$ cat src/rtl/rat_flags.sv
// RAT MCU status flags (C, Z), shadow C/Z, interrupt enable and pending-interrupt latch.
// Define FLAGS_SYNC_EN to put a SYNC_STAGES-deep synchronizer on INTR ahead of the edge detector.
module rat_flags #(
    parameter int SYNC_STAGES = 2
) (
    input  logic CLK,
    input  logic RST,
    input  logic C_IN,
    input  logic Z_IN,
    input  logic FLG_C_LD,
    input  logic FLG_C_SET,
    input  logic FLG_C_CLR,
    input  logic FLG_Z_LD,
    input  logic FLG_LD_SEL,
    input  logic FLG_SHAD_LD,
    input  logic I_SET,
    input  logic I_CLR,
    input  logic INTR,
    input  logic INT_ACK,
    output logic C_FLAG,
    output logic Z_FLAG,
    output logic SHAD_C,
    output logic SHAD_Z,
    output logic I_FLAG,
    output logic INT_PEND,
    output logic INT_REQ
);

    if (SYNC_STAGES < 2 || SYNC_STAGES > 4) begin : g_bad_sync
        $error("rat_flags: SYNC_STAGES must be in 2..4");
    end

    logic r_c, r_z, r_shad_c, r_shad_z, r_i, r_pend, r_intr_prev;
    logic w_c_nxt, w_z_nxt, w_shad_c_nxt, w_shad_z_nxt, w_i_nxt, w_pend_nxt;
    logic w_c_src, w_z_src, w_intr, w_edge;

`ifdef FLAGS_SYNC_EN
    logic [SYNC_STAGES-1:0] r_sync;

    // INTR synchronizer chain
    always_ff @(posedge CLK or posedge RST) begin
        if (RST) begin
            r_sync <= {SYNC_STAGES{1'b0}};
        end else begin
            r_sync <= {r_sync[SYNC_STAGES-2:0], INTR};
        end
    end

    assign w_intr = r_sync[SYNC_STAGES-1];
`else
    assign w_intr = INTR;
`endif

    assign w_edge = w_intr & ~r_intr_prev;

    // Next-state logic for flags, shadow, interrupt enable and pending latch
    always_comb begin
        w_c_src      = FLG_LD_SEL ? r_shad_c : C_IN;
        w_z_src      = FLG_LD_SEL ? r_shad_z : Z_IN;
        w_c_nxt      = r_c;
        w_z_nxt      = r_z;
        w_shad_c_nxt = r_shad_c;
        w_shad_z_nxt = r_shad_z;
        w_i_nxt      = r_i;
        w_pend_nxt   = r_pend;

        if (FLG_C_CLR) begin
            w_c_nxt = 1'b0;
        end else if (FLG_C_SET) begin
            w_c_nxt = 1'b1;
        end else if (FLG_C_LD) begin
            w_c_nxt = w_c_src;
        end else begin
            w_c_nxt = r_c;
        end

        if (FLG_Z_LD) begin
            w_z_nxt = w_z_src;
        end else begin
            w_z_nxt = r_z;
        end

        // Shadow captures pre-edge flags, so a same-cycle restore swaps
        if (FLG_SHAD_LD || INT_ACK) begin
            w_shad_c_nxt = r_c;
            w_shad_z_nxt = r_z;
        end else begin
            w_shad_c_nxt = r_shad_c;
            w_shad_z_nxt = r_shad_z;
        end

        if (I_CLR || INT_ACK) begin
            w_i_nxt = 1'b0;
        end else if (I_SET) begin
            w_i_nxt = 1'b1;
        end else begin
            w_i_nxt = r_i;
        end

        // A new edge wins over acknowledge so the fresh request is kept
        if (w_edge) begin
            w_pend_nxt = 1'b1;
        end else if (INT_ACK) begin
            w_pend_nxt = 1'b0;
        end else begin
            w_pend_nxt = r_pend;
        end
    end

    // State registers
    always_ff @(posedge CLK or posedge RST) begin
        if (RST) begin
            r_c         <= 1'b0;
            r_z         <= 1'b0;
            r_shad_c    <= 1'b0;
            r_shad_z    <= 1'b0;
            r_i         <= 1'b0;
            r_pend      <= 1'b0;
            r_intr_prev <= 1'b0;
        end else begin
            r_c         <= w_c_nxt;
            r_z         <= w_z_nxt;
            r_shad_c    <= w_shad_c_nxt;
            r_shad_z    <= w_shad_z_nxt;
            r_i         <= w_i_nxt;
            r_pend      <= w_pend_nxt;
            r_intr_prev <= w_intr;
        end
    end

    assign C_FLAG   = r_c;
    assign Z_FLAG   = r_z;
    assign SHAD_C   = r_shad_c;
    assign SHAD_Z   = r_shad_z;
    assign I_FLAG   = r_i;
    assign INT_PEND = r_pend;
    assign INT_REQ  = r_pend & r_i;

endmodule
$ cat config.mk
export PLATFORM = asap7
export DESIGN_NAME = rat_flags
export DESIGN_NICKNAME = d
export VERILOG_FILES = /design/src/rtl/rat_flags.sv
export SDC_FILE = /design/constraint.sdc
export NUM_CORES = 1
export LEC_CHECK = 0
export BUFFER_PORTS_ARGS = -buffer_cell BUFx4_ASAP7_75t_R
export CORE_AREA = 1.2 1.2 5.3 5.5
export CORNER = BC
export CTS_CLUSTER_DIAMETER = 5
export DETAILED_ROUTE_END_ITERATION = 12
export DIE_AREA = 0 0 6.5 6.7
export SYNTH_ARGS = -nofsm -noshare
export SYNTH_HDL_FRONTEND = slang
export SYNTH_SLANG_ARGS = --single-unit
$ cat constraint.sdc
# times in ps, capacitances in fF
create_clock -name CLK -period 300 [get_ports CLK]
set_clock_uncertainty 10 [all_clocks]
set_input_delay 60 -clock CLK [delete_from_list [all_inputs] [get_ports CLK]]
set_output_delay 60 -clock CLK [all_outputs]
set_load 5 [all_outputs]
==> results by group, run 1 <==
GRT
  – Largest net degree at the start of global routing: 8
  – First-pass GRT wire length: 185 um
  – Vias in the first global route: 458
  – GR Overflow Total: 0
  – Gr usage total: 0.0356

Synthesis
  – Largest family of logic cells by synthesized area: compound AO/OA/AOI/OAI gates
  – Adder-Cell Fraction of Synth Area: 0
  – Post-Syn Area: 4.90 um^2
  – Yosys top cell by area: DFFASRHQNx1
  – Mapped Avg Cell Area: 0.136 um^2
  – Seq/Total Area, Yosys: 0.542
  – XOR/XNOR Fraction of Synth Area: 0
  – Top-area cell type share of the netlist area: 0.542
  – Largest cells by area after synthesis: DFFASRHQNx1 (54%), INVx1 (8.9%), OA21x2 (8.3%)
  – Yosys cell types: 12
  – Compound-Gate Fraction of Synth Area: 0.182
  – Mapped Cells: 36
  – Synthesis Warnings: 1
  – #FFs+latches synth: 7
  – Area share of and/or/nand/nor cells after synthesis: 0.161

Final layout
  – Fill count: 96
  – Share of layout cells above drive strength 1: 0.485
  – Commonest non-fill, non-tap cells in the layout: BUFx4 (20), INVx1 (10), DFFASRHQNx1 (7), TIEHIx1 (7)
  – Final core utilization: 0.510
  – Most common cell after layout, fill and taps aside: BUFx4
  – Diode count: 0
  – Post-synthesis to final-layout area growth: 70.8%
  – Layout net count: 81

Power
  – VDD IR max: 2.41 mV
  – P per Cell Area: 11200 mW/mm^2
  – Leakage: 3.92 nW

STA
  – Max_slew headroom: 0.866
  – Tmin final: 179 ps
  – Tcrit/Tclk final: 0.597
  – Unrepaired setup endpoints after global routing: no
  – Max frequency: 5590 MHz
  – Final setup violation count: 0
  – Fin. max-slew vios: 0
  – Slack of the critical path: 121 ps
  – Worst slew pin tran: 42.9 ps
  – Final hold vios: 0
  – Setup TNS: 0 ps

Clocking
  – Skew-Pair Late Insertion Delay: 27 ps
  – Gates resized, CTS repair: 0
  – TritonCTS Buffers: 3
  – Hold buffer count at cts: 0
  – Worst-path clk slew: 11 ps
  – Clock Tree Buf Depth: 2
  – TritonCTS clock tree: done
  – H-tree levels: 1
  – Clock Tree Root: BUFx2
  – Postcts setup bufs: 0
  – Sinks on Clock Net: 7

Run status
  – Run status: finished clean

Worst setup path
  – CP Launch Type: register
  – Critical path arrival: 109 ps
  – WP buf/inv: 2
  – Worst setup EP type: primary output
  – Worst Reg-to-Reg Cells: 3
  – Critical-path maximum fanout: 3
  – Worst R2R Start: SHAD_C
  – FF-to-FF setup slack: 178 ps
  – Req. time, crit path: 230 ps
  – CP Class: reg -> out
  – Slowest cell on the critical path: DFFASRHQNx1
  – FF-to-FF End: C_FLAG
  – Max incr delay on CP: 49 ps
  – Crit path max-delay family: flip-flops
  – Worst path cell trace: INVx1 -> BUFx4

Route
  – TritonRoute pass-1 iters: 2
  – Vias/cell: 4.27
  – DRC: 0
  – Post-route ant nets: 0
  – WL final: 103 um
  – M2 WL: 35 um
  – Top layer in use: M5
  – Wire length on M3: 43 um
  – WL per Instance: 1.07 um
  – 1st-iter DRT viols: 15
  – Via Count: 410
  – Wire length on M4: 11 um

Die
  – Die X: 6.50 um
  – Die Ht: 6.70 um
  – I/O pins: 21
  – Full die area: 43.6 um^2
  – Core area: 16.4 um^2
  – Initial Utilization: 0.299
  – FP Rows: 15

Hold path
  – Hold Path Stages: 1
  – Worst min-delay path category: in -> reg
  – Min-Delay Endpoint: r_intr_prev
  – Hold Startpoint: INTR

Placed design
  – IO Port Bufs: 20
  – Gpl congestion: 0.450
  – Dpl hpwl: 88.6 um
  – Pre-CTS WS: 152 ps

Flow run
  – Max cap viols: 0
## per-stage QoR
| stage | area (um^2) | power (mW) | hold slack [ps] | std cells |
|---|---|---|---|---|
| finish | 8.37 | 0.0941 | 27.0 | 96 |
| global route | 8.37 | 0.0985 | 25.0 | 96 |
| CTS | 8.37 | 0.0950 | 26.5 | 96 |
| detailed placement | 8.08 | 0.0640 | 29.1 | 92 |
| global placement | 8.08 | 0.0639 | 28.5 | 92 |
| floorplan | 5.16 | 0.0503 | 28.2 | 42 |
## metal layers
layer  vias to the layer above  track usage
M1                         160            -
M5                           0       0.0340
M6                           0            0
M3                          29       0.0617
M2                         207       0.0638
M7                           -            0
M4                          14       0.0194
## synthesized netlist by cell type
library cell / n
INVx1: 10
AO22x1: 1
NAND2x1: 4
DFFASRHQNx1: 7
OA21x2: 4
AND2x2: 1
OAI21x1: 1
NOR2x1: 3
INVx4: 1
OR3x1: 1
TIEHIx1: 1
OA211x2: 2
## state kept, by name (all words and copies together) (netlist names)
register and flops:
C_FLAG 1, INT_PEND 1, I_FLAG 1, SHAD_C 1, SHAD_Z 1, Z_FLAG 1, r_intr_prev 1
## how the worst max path moves through the flow
stage          endpoint    from  slack, ps  cells past startpoint
2_1_floorplan    SHAD_C  SHAD_C        162                      1
3_3_place_gp     SHAD_C  SHAD_C        153                      2
3_5_place_dp     SHAD_C  SHAD_C        152                      2
4_1_cts          SHAD_C  SHAD_C        120                      2
5_1_grt          SHAD_C  SHAD_C        116                      2
6_report         SHAD_C  SHAD_C        121                      2
## where the power goes
part	switching, mW	internal (mW)
Combinational	0.0135	0.0153
Clock	0.0134	0.0176
Sequential	0.00253	0.0319
## layout make-up
type                            count  area (um^2)  area share
Tie cell                            7        0.306      0.0366
Multi-Input combinational cell     17         1.68       0.200
Inverter                           11        0.525      0.0627
Tap cell                           30        0.875       0.105
Timing Repair Buffer               20         2.04       0.244
Sequential cell                     7         2.65       0.317
Clock buffer                        4        0.292      0.0348
## logic make-up (layout without fill, tap and decap cells)
kind of cell    Yosys count  count (layout)
buf+inv                  11              35
simple gates              9               9
compound gates            8               8
flops                     7               7
other cells               1               7
No activity file was read; power rests on OpenSTA's default activity.
==> run 2, diff against run 1 <==
==> constraint.sdc (replaced) <==
# times in ps, capacitances in fF
create_clock -name CLK -period 190 [get_ports CLK]
set_clock_uncertainty 10 [all_clocks]
set_input_delay 38 -clock CLK [delete_from_list [all_inputs] [get_ports CLK]]
set_output_delay 38 -clock CLK [all_outputs]
set_load 5 [all_outputs]
==> run 2 against run 1 <==
Core utilization is the same. Critical path depth is the same. Hold slack lost 22 ps. Via count shrank 2.0%. Die area is the same. Flip-flop and latch count is the same. Clock power grew 57%. Global-route usage shrank 0.068 points. Total power grew 58%. Register-to-register slack lost 110 ps. Critical path type unchanged. Largest power group unchanged. Routed wire length is the same. Non-clock buffer count is the same.
==> results by group, run 2 (synthesis gave the netlist of run 1 again) <==
Route
  – Vias/cell: 4.19
  – WL per Instance: 1.07 um
  – 1st-iter DRT viols: 2
  – WL final: 103 um
  – M2 WL: 34 um
  – Post-route ant nets: 0
  – Via Count: 402
  – DRC: 0
  – Wire length on M3: 43 um
  – Wire length on M4: 11 um
  – TritonRoute pass-1 iters: 2

Power
  – Leakage: 3.92 nW
  – VDD IR max: 4.06 mV
  – P per Cell Area: 17700 mW/mm^2

Clocking
  – Skew-Pair Late Insertion Delay: 27 ps
  – Postcts setup bufs: 0
  – Sinks on Clock Net: 7
  – Gates resized, CTS repair: 0
  – TritonCTS Buffers: 3
  – Hold buffer count at cts: 0
  – Worst-path clk slew: 11 ps
  – H-tree levels: 1
  – Clock Tree Root: BUFx2
  – TritonCTS clock tree: done
  – Clock Tree Buf Depth: 2

Run status
  – Run status: finished clean

Worst setup path
  – Crit path from: SHAD_C
  – Critical-path maximum fanout: 3
  – Max incr delay on CP: 49 ps
  – Req. time, crit path: 142 ps
  – FF-to-FF setup slack: 68 ps
  – Slowest cell on the critical path: DFFASRHQNx1
  – Worst path cell trace: INVx1 -> BUFx4
  – FF-to-FF End: C_FLAG
  – Worst setup EP type: primary output
  – Critical path arrival: 109 ps
  – Worst R2R Start: SHAD_C
  – CP Class: reg -> out
  – Worst Reg-to-Reg Cells: 3
  – CP Launch Type: register

Final layout
  – Diode count: 0
  – Share of layout cells above drive strength 1: 0.485
  – Final core utilization: 0.510
  – Commonest non-fill, non-tap cells in the layout: BUFx4 (20), INVx1 (10), DFFASRHQNx1 (7), TIEHIx1 (7)
  – Fin cells: 96
  – Layout net count: 81
  – Most common cell after layout, fill and taps aside: BUFx4
  – Post-synthesis to final-layout area growth: 70.8%

Die
  – Core area: 16.4 um^2
  – Die X: 6.50 um
  – Die Ht: 6.70 um
  – Full die area: 43.6 um^2
  – FP Rows: 15
  – I/O pins: 21
  – Initial Utilization: 0.299

GRT
  – First-pass GRT wire length: 181 um
  – Vias in the first global route: 444
  – GR Overflow Total: 0
  – Largest net degree at the start of global routing: 8
  – Gr usage total: 0.0349

Hold path
  – Hold Path Stages: 1
  – Min-Delay Endpoint: r_intr_prev
  – Worst min-delay path category: in -> reg
  – Hold Startpoint: INTR

Placed design
  – IO Port Bufs: 20
  – Gpl congestion: 0.450
  – Dpl hpwl: 88.4 um
  – Dpl cells: 92

STA
  – Worst slew pin tran: 43.0 ps
  – Max frequency: 6380 MHz
  – Final setup violation count: 0
  – Tmin final: 157 ps
  – Setup TNS: 0 ps
  – Fin. max-slew vios: 0
  – Max_slew headroom: 0.866
  – Unrepaired setup endpoints after global routing: no
  – Tcrit/Tclk final: 0.825
  – Final hold vios: 0

Flow run
  – Max cap viols: 0
-- run 2: cell counts in the layout (fill, tap and decap cells not counted) --
Identical to the previous run, type by type.
-- run 2: through the flow --
| stage | cell area [um^2] | hold slack [ps] | total power [mW] | setup WS, ps |
|---|---|---|---|---|
| after floorplan | 5.16 | 18.0 | 0.0794 | 72.9 |
| after global placement | 8.08 | 28.5 | 0.101 | 64.9 |
| after detailed placement | 8.08 | 29.1 | 0.101 | 64.5 |
| after CTS | 8.37 | 4.54 | 0.150 | 32.2 |
| after global routing | 8.37 | 3.05 | 0.156 | 28.8 |
| final | 8.37 | 4.99 | 0.149 | 33.2 |
-- run 2: critical path, delay by kind of cell (launching register included) --
family / cells / cell delay [ps]
buf+inv: 2 / 31
flops: 1 / 49
-- run 2: layer usage --
layer	vias to the layer above	share of wire	GRT usage
M1	160	-	-
M2	201	0.33	0.0603
M3	27	0.42	0.0610
M4	14	0.11	0.0194
M5	0	0.14	0.0350
M6	0	0	0
M7	-	0	0
-- run 2: how the worst max path moves through the flow --
stage	slack, ps	endpoint	depth (start not counted)
4_1_cts	32	SHAD_C	2
3_5_place_dp	64	SHAD_C	2
2_1_floorplan	73	C_FLAG	3
3_3_place_gp	65	SHAD_C	2
5_1_grt	29	SHAD_C	2
6_report	33	SHAD_C	2
-- run 2: cell type report --
class                           count  area, um^2
Fill cell                         101        8.03
Sequential cell                     7        2.65
Timing Repair Buffer               20        2.04
Multi-Input combinational cell     17        1.68
Tap cell                           30       0.875
Inverter                           11       0.525
Tie cell                            7       0.306
Clock buffer                        4       0.292
-- run 2: power breakdown --
group	switching, mW	internal [mW]	total (mW)
registers	0.00402	0.0503	0.0543
logic	0.0213	0.0242	0.0455
clock network	0.0210	0.0277	0.0487
total	0.0463	0.102	0.149
==> run 3, diff against run 2 <==
==> constraint.sdc (replaced) <==
# times in ps, capacitances in fF
create_clock -name CLK -period 125 [get_ports CLK]
set_clock_uncertainty 10 [all_clocks]
set_input_delay 25 -clock CLK [delete_from_list [all_inputs] [get_ports CLK]]
set_output_delay 25 -clock CLK [all_outputs]
set_load 5 [all_outputs]
==> run 3 against run 2 <==
The flow now finishes with violations (negative setup slack). Global-route usage grew 0.12 points. Setup slack lost 45 ps. Critical path type unchanged. Count of clock-buffer cells in the layout is the same. Total power grew 66%. Die area is the same. Clock power grew 52%. Highest routed layer unchanged.
==> results by group, run 3 (synthesis gave the netlist of run 1 again) <==
Route
  – DRC: 0
  – WL final: 113 um
  – Wire length on M3: 49 um
  – Via Count: 429
  – WL per Instance: 1.11 um
  – M2 WL: 38 um
  – Vias/cell: 4.21
  – Post-route ant nets: 0
  – 1st-iter DRT viols: 0
  – Wire length on M4: 12 um
  – TritonRoute pass-1 iters: 1

Die
  – Full die area: 43.6 um^2
  – Core area: 16.4 um^2
  – Die X: 6.50 um
  – Initial Utilization: 0.299
  – FP Rows: 15
  – I/O pins: 21
  – Die Ht: 6.70 um

Final layout
  – Post-synthesis to final-layout area growth: 89.0%
  – Share of layout cells above drive strength 1: 0.542
  – Most common cell after layout, fill and taps aside: BUFx4
  – Cell area after layout: 9.26 um^2
  – Layout net count: 87
  – Diode count: 0
  – Commonest non-fill, non-tap cells in the layout: BUFx4 (13), INVx1 (9), BUFx6f (8)
  – Final core utilization: 0.564

Clocking
  – Clock Tree Root: BUFx2
  – H-tree levels: 1
  – TritonCTS clock tree: done
  – TritonCTS Buffers: 3
  – Clock Tree Buf Depth: 2
  – Skew-Pair Late Insertion Delay: 27 ps
  – Sinks on Clock Net: 7
  – Worst-path clk slew: 11 ps

Placed design
  – Gpl congestion: 0.450
  – Area after DPL: 8.08 um^2
  – Dpl hpwl: 86.9 um
  – IO Port Bufs: 20
  – Pre-CTS WS: 5.86 ps

Power
  – Power Total: 0.247 mW
  – VDD IR max: 7.06 mV
  – Leakage: 4.85 nW
  – P per Cell Area: 26700 mW/mm^2

STA
  – Slack of the critical path: -12.0 ps
  – Unrepaired setup endpoints after global routing: yes
  – Final setup violation count: 7
  – Fin. max-slew vios: 0
  – Tmin final: 137 ps
  – Worst hold margin: 0.655 ps
  – Final hold vios: 0
  – Max frequency: 7300 MHz
  – Worst slew pin tran: 42.9 ps
  – Tcrit/Tclk final: 1.10
  – Max_slew headroom: 0.866

Worst setup path
  – Critical path arrival: 102 ps
  – Worst setup EP type: primary output
  – CP Launch Type: register
  – Critical-path maximum fanout: 2
  – Worst R2R Start: SHAD_C
  – CP Class: reg -> out
  – Crit path from: INT_PEND
  – Req. time, crit path: 90 ps

Hold path
  – Worst min-delay path category: in -> async

GRT
  – First-pass GRT wire length: 191 um
  – GR Overflow Total: 0
  – Largest net degree at the start of global routing: 8
  – Vias in the first global route: 461
  – Gr usage total: 0.0361

Run status
  – Run status: complete, but fails checks
  – Failing checks: negative setup slack

Flow run
  – Max cap viols: 0
-- run 3: cell count changes in the layout (fill, tap and decap cells not counted) --
cell / previous run / this run
BUFx6f: 0 / 8
BUFx3: 0 / 4
BUFx4: 20 / 13
BUFx2: 4 / 5
INVx1: 10 / 9
INVx2: 0 / 1
-- run 3: power by group --
group	internal (mW)	leakage, nW	switching (mW)
clock network	0.0422	0.174	0.0317
registers	0.0764	0.821	0.00487
logic	0.0527	3.85	0.0392
total	0.171	4.85	0.0759
-- run 3: worst paths after layout --
path / to / slack, ps / depth (start not counted)
max: INT_PEND / -12 / 2
min: I_FLAG / 0.7 / 2
max reg2reg: C_FLAG / 0.5 / 4
min reg2reg: INT_PEND / 29 / 1
max in group asynchronous: C_FLAG / 95 / 2
min in group CLK: r_intr_prev / 4 / 2
-- run 3: worst max-delay path: stages (launching register included) --
cell and delay [ps]:
DFFASRHQNx1 44, INVx1 14, BUFx6f 16
-- run 3: per-layer routing --
layer / share of wire / up-vias / track usage
M4: 0.11 / 14 / 0.0213
M3: 0.43 / 27 / 0.0701
M5: 0.11 / 0 / 0.0278
M2: 0.34 / 216 / 0.0604
M7: 0 / - / 0
M6: 0 / 0 / 0
M1: - / 172 / -
-- run 3: metrics by stage --
stage          std cells  TNS, ps
3_5_place_dp          92        0
2_1_floorplan         42        0
6_report             102    -60.7
5_1_grt              102    -88.2
4_1_cts              101    -60.2
3_3_place_gp          92        0
-- run 3: cell type report --
type,instances,area [um^2]
Clock buffer,4,0.292
Fill cell,96,7.14
Inverter,11,0.539
Multi-Input combinational cell,17,1.68
Sequential cell,7,2.65
Tap cell,30,0.875
Tie cell,7,0.306
Timing Repair Buffer,26,2.92
-- run 3: timing repair --
| item | in CTS | in global routing |
|---|---|---|
| setup buffers | 4 | 1 |
| hold buffers | 1 | 0 |
| gates resized for setup | 15 | 2 |
| hold endpoints to repair | 1 | 0 |
| setup endpoints to repair | 7 | 9 |
| pin swaps | 1 | 0 |
| cloned | 0 | 0 |
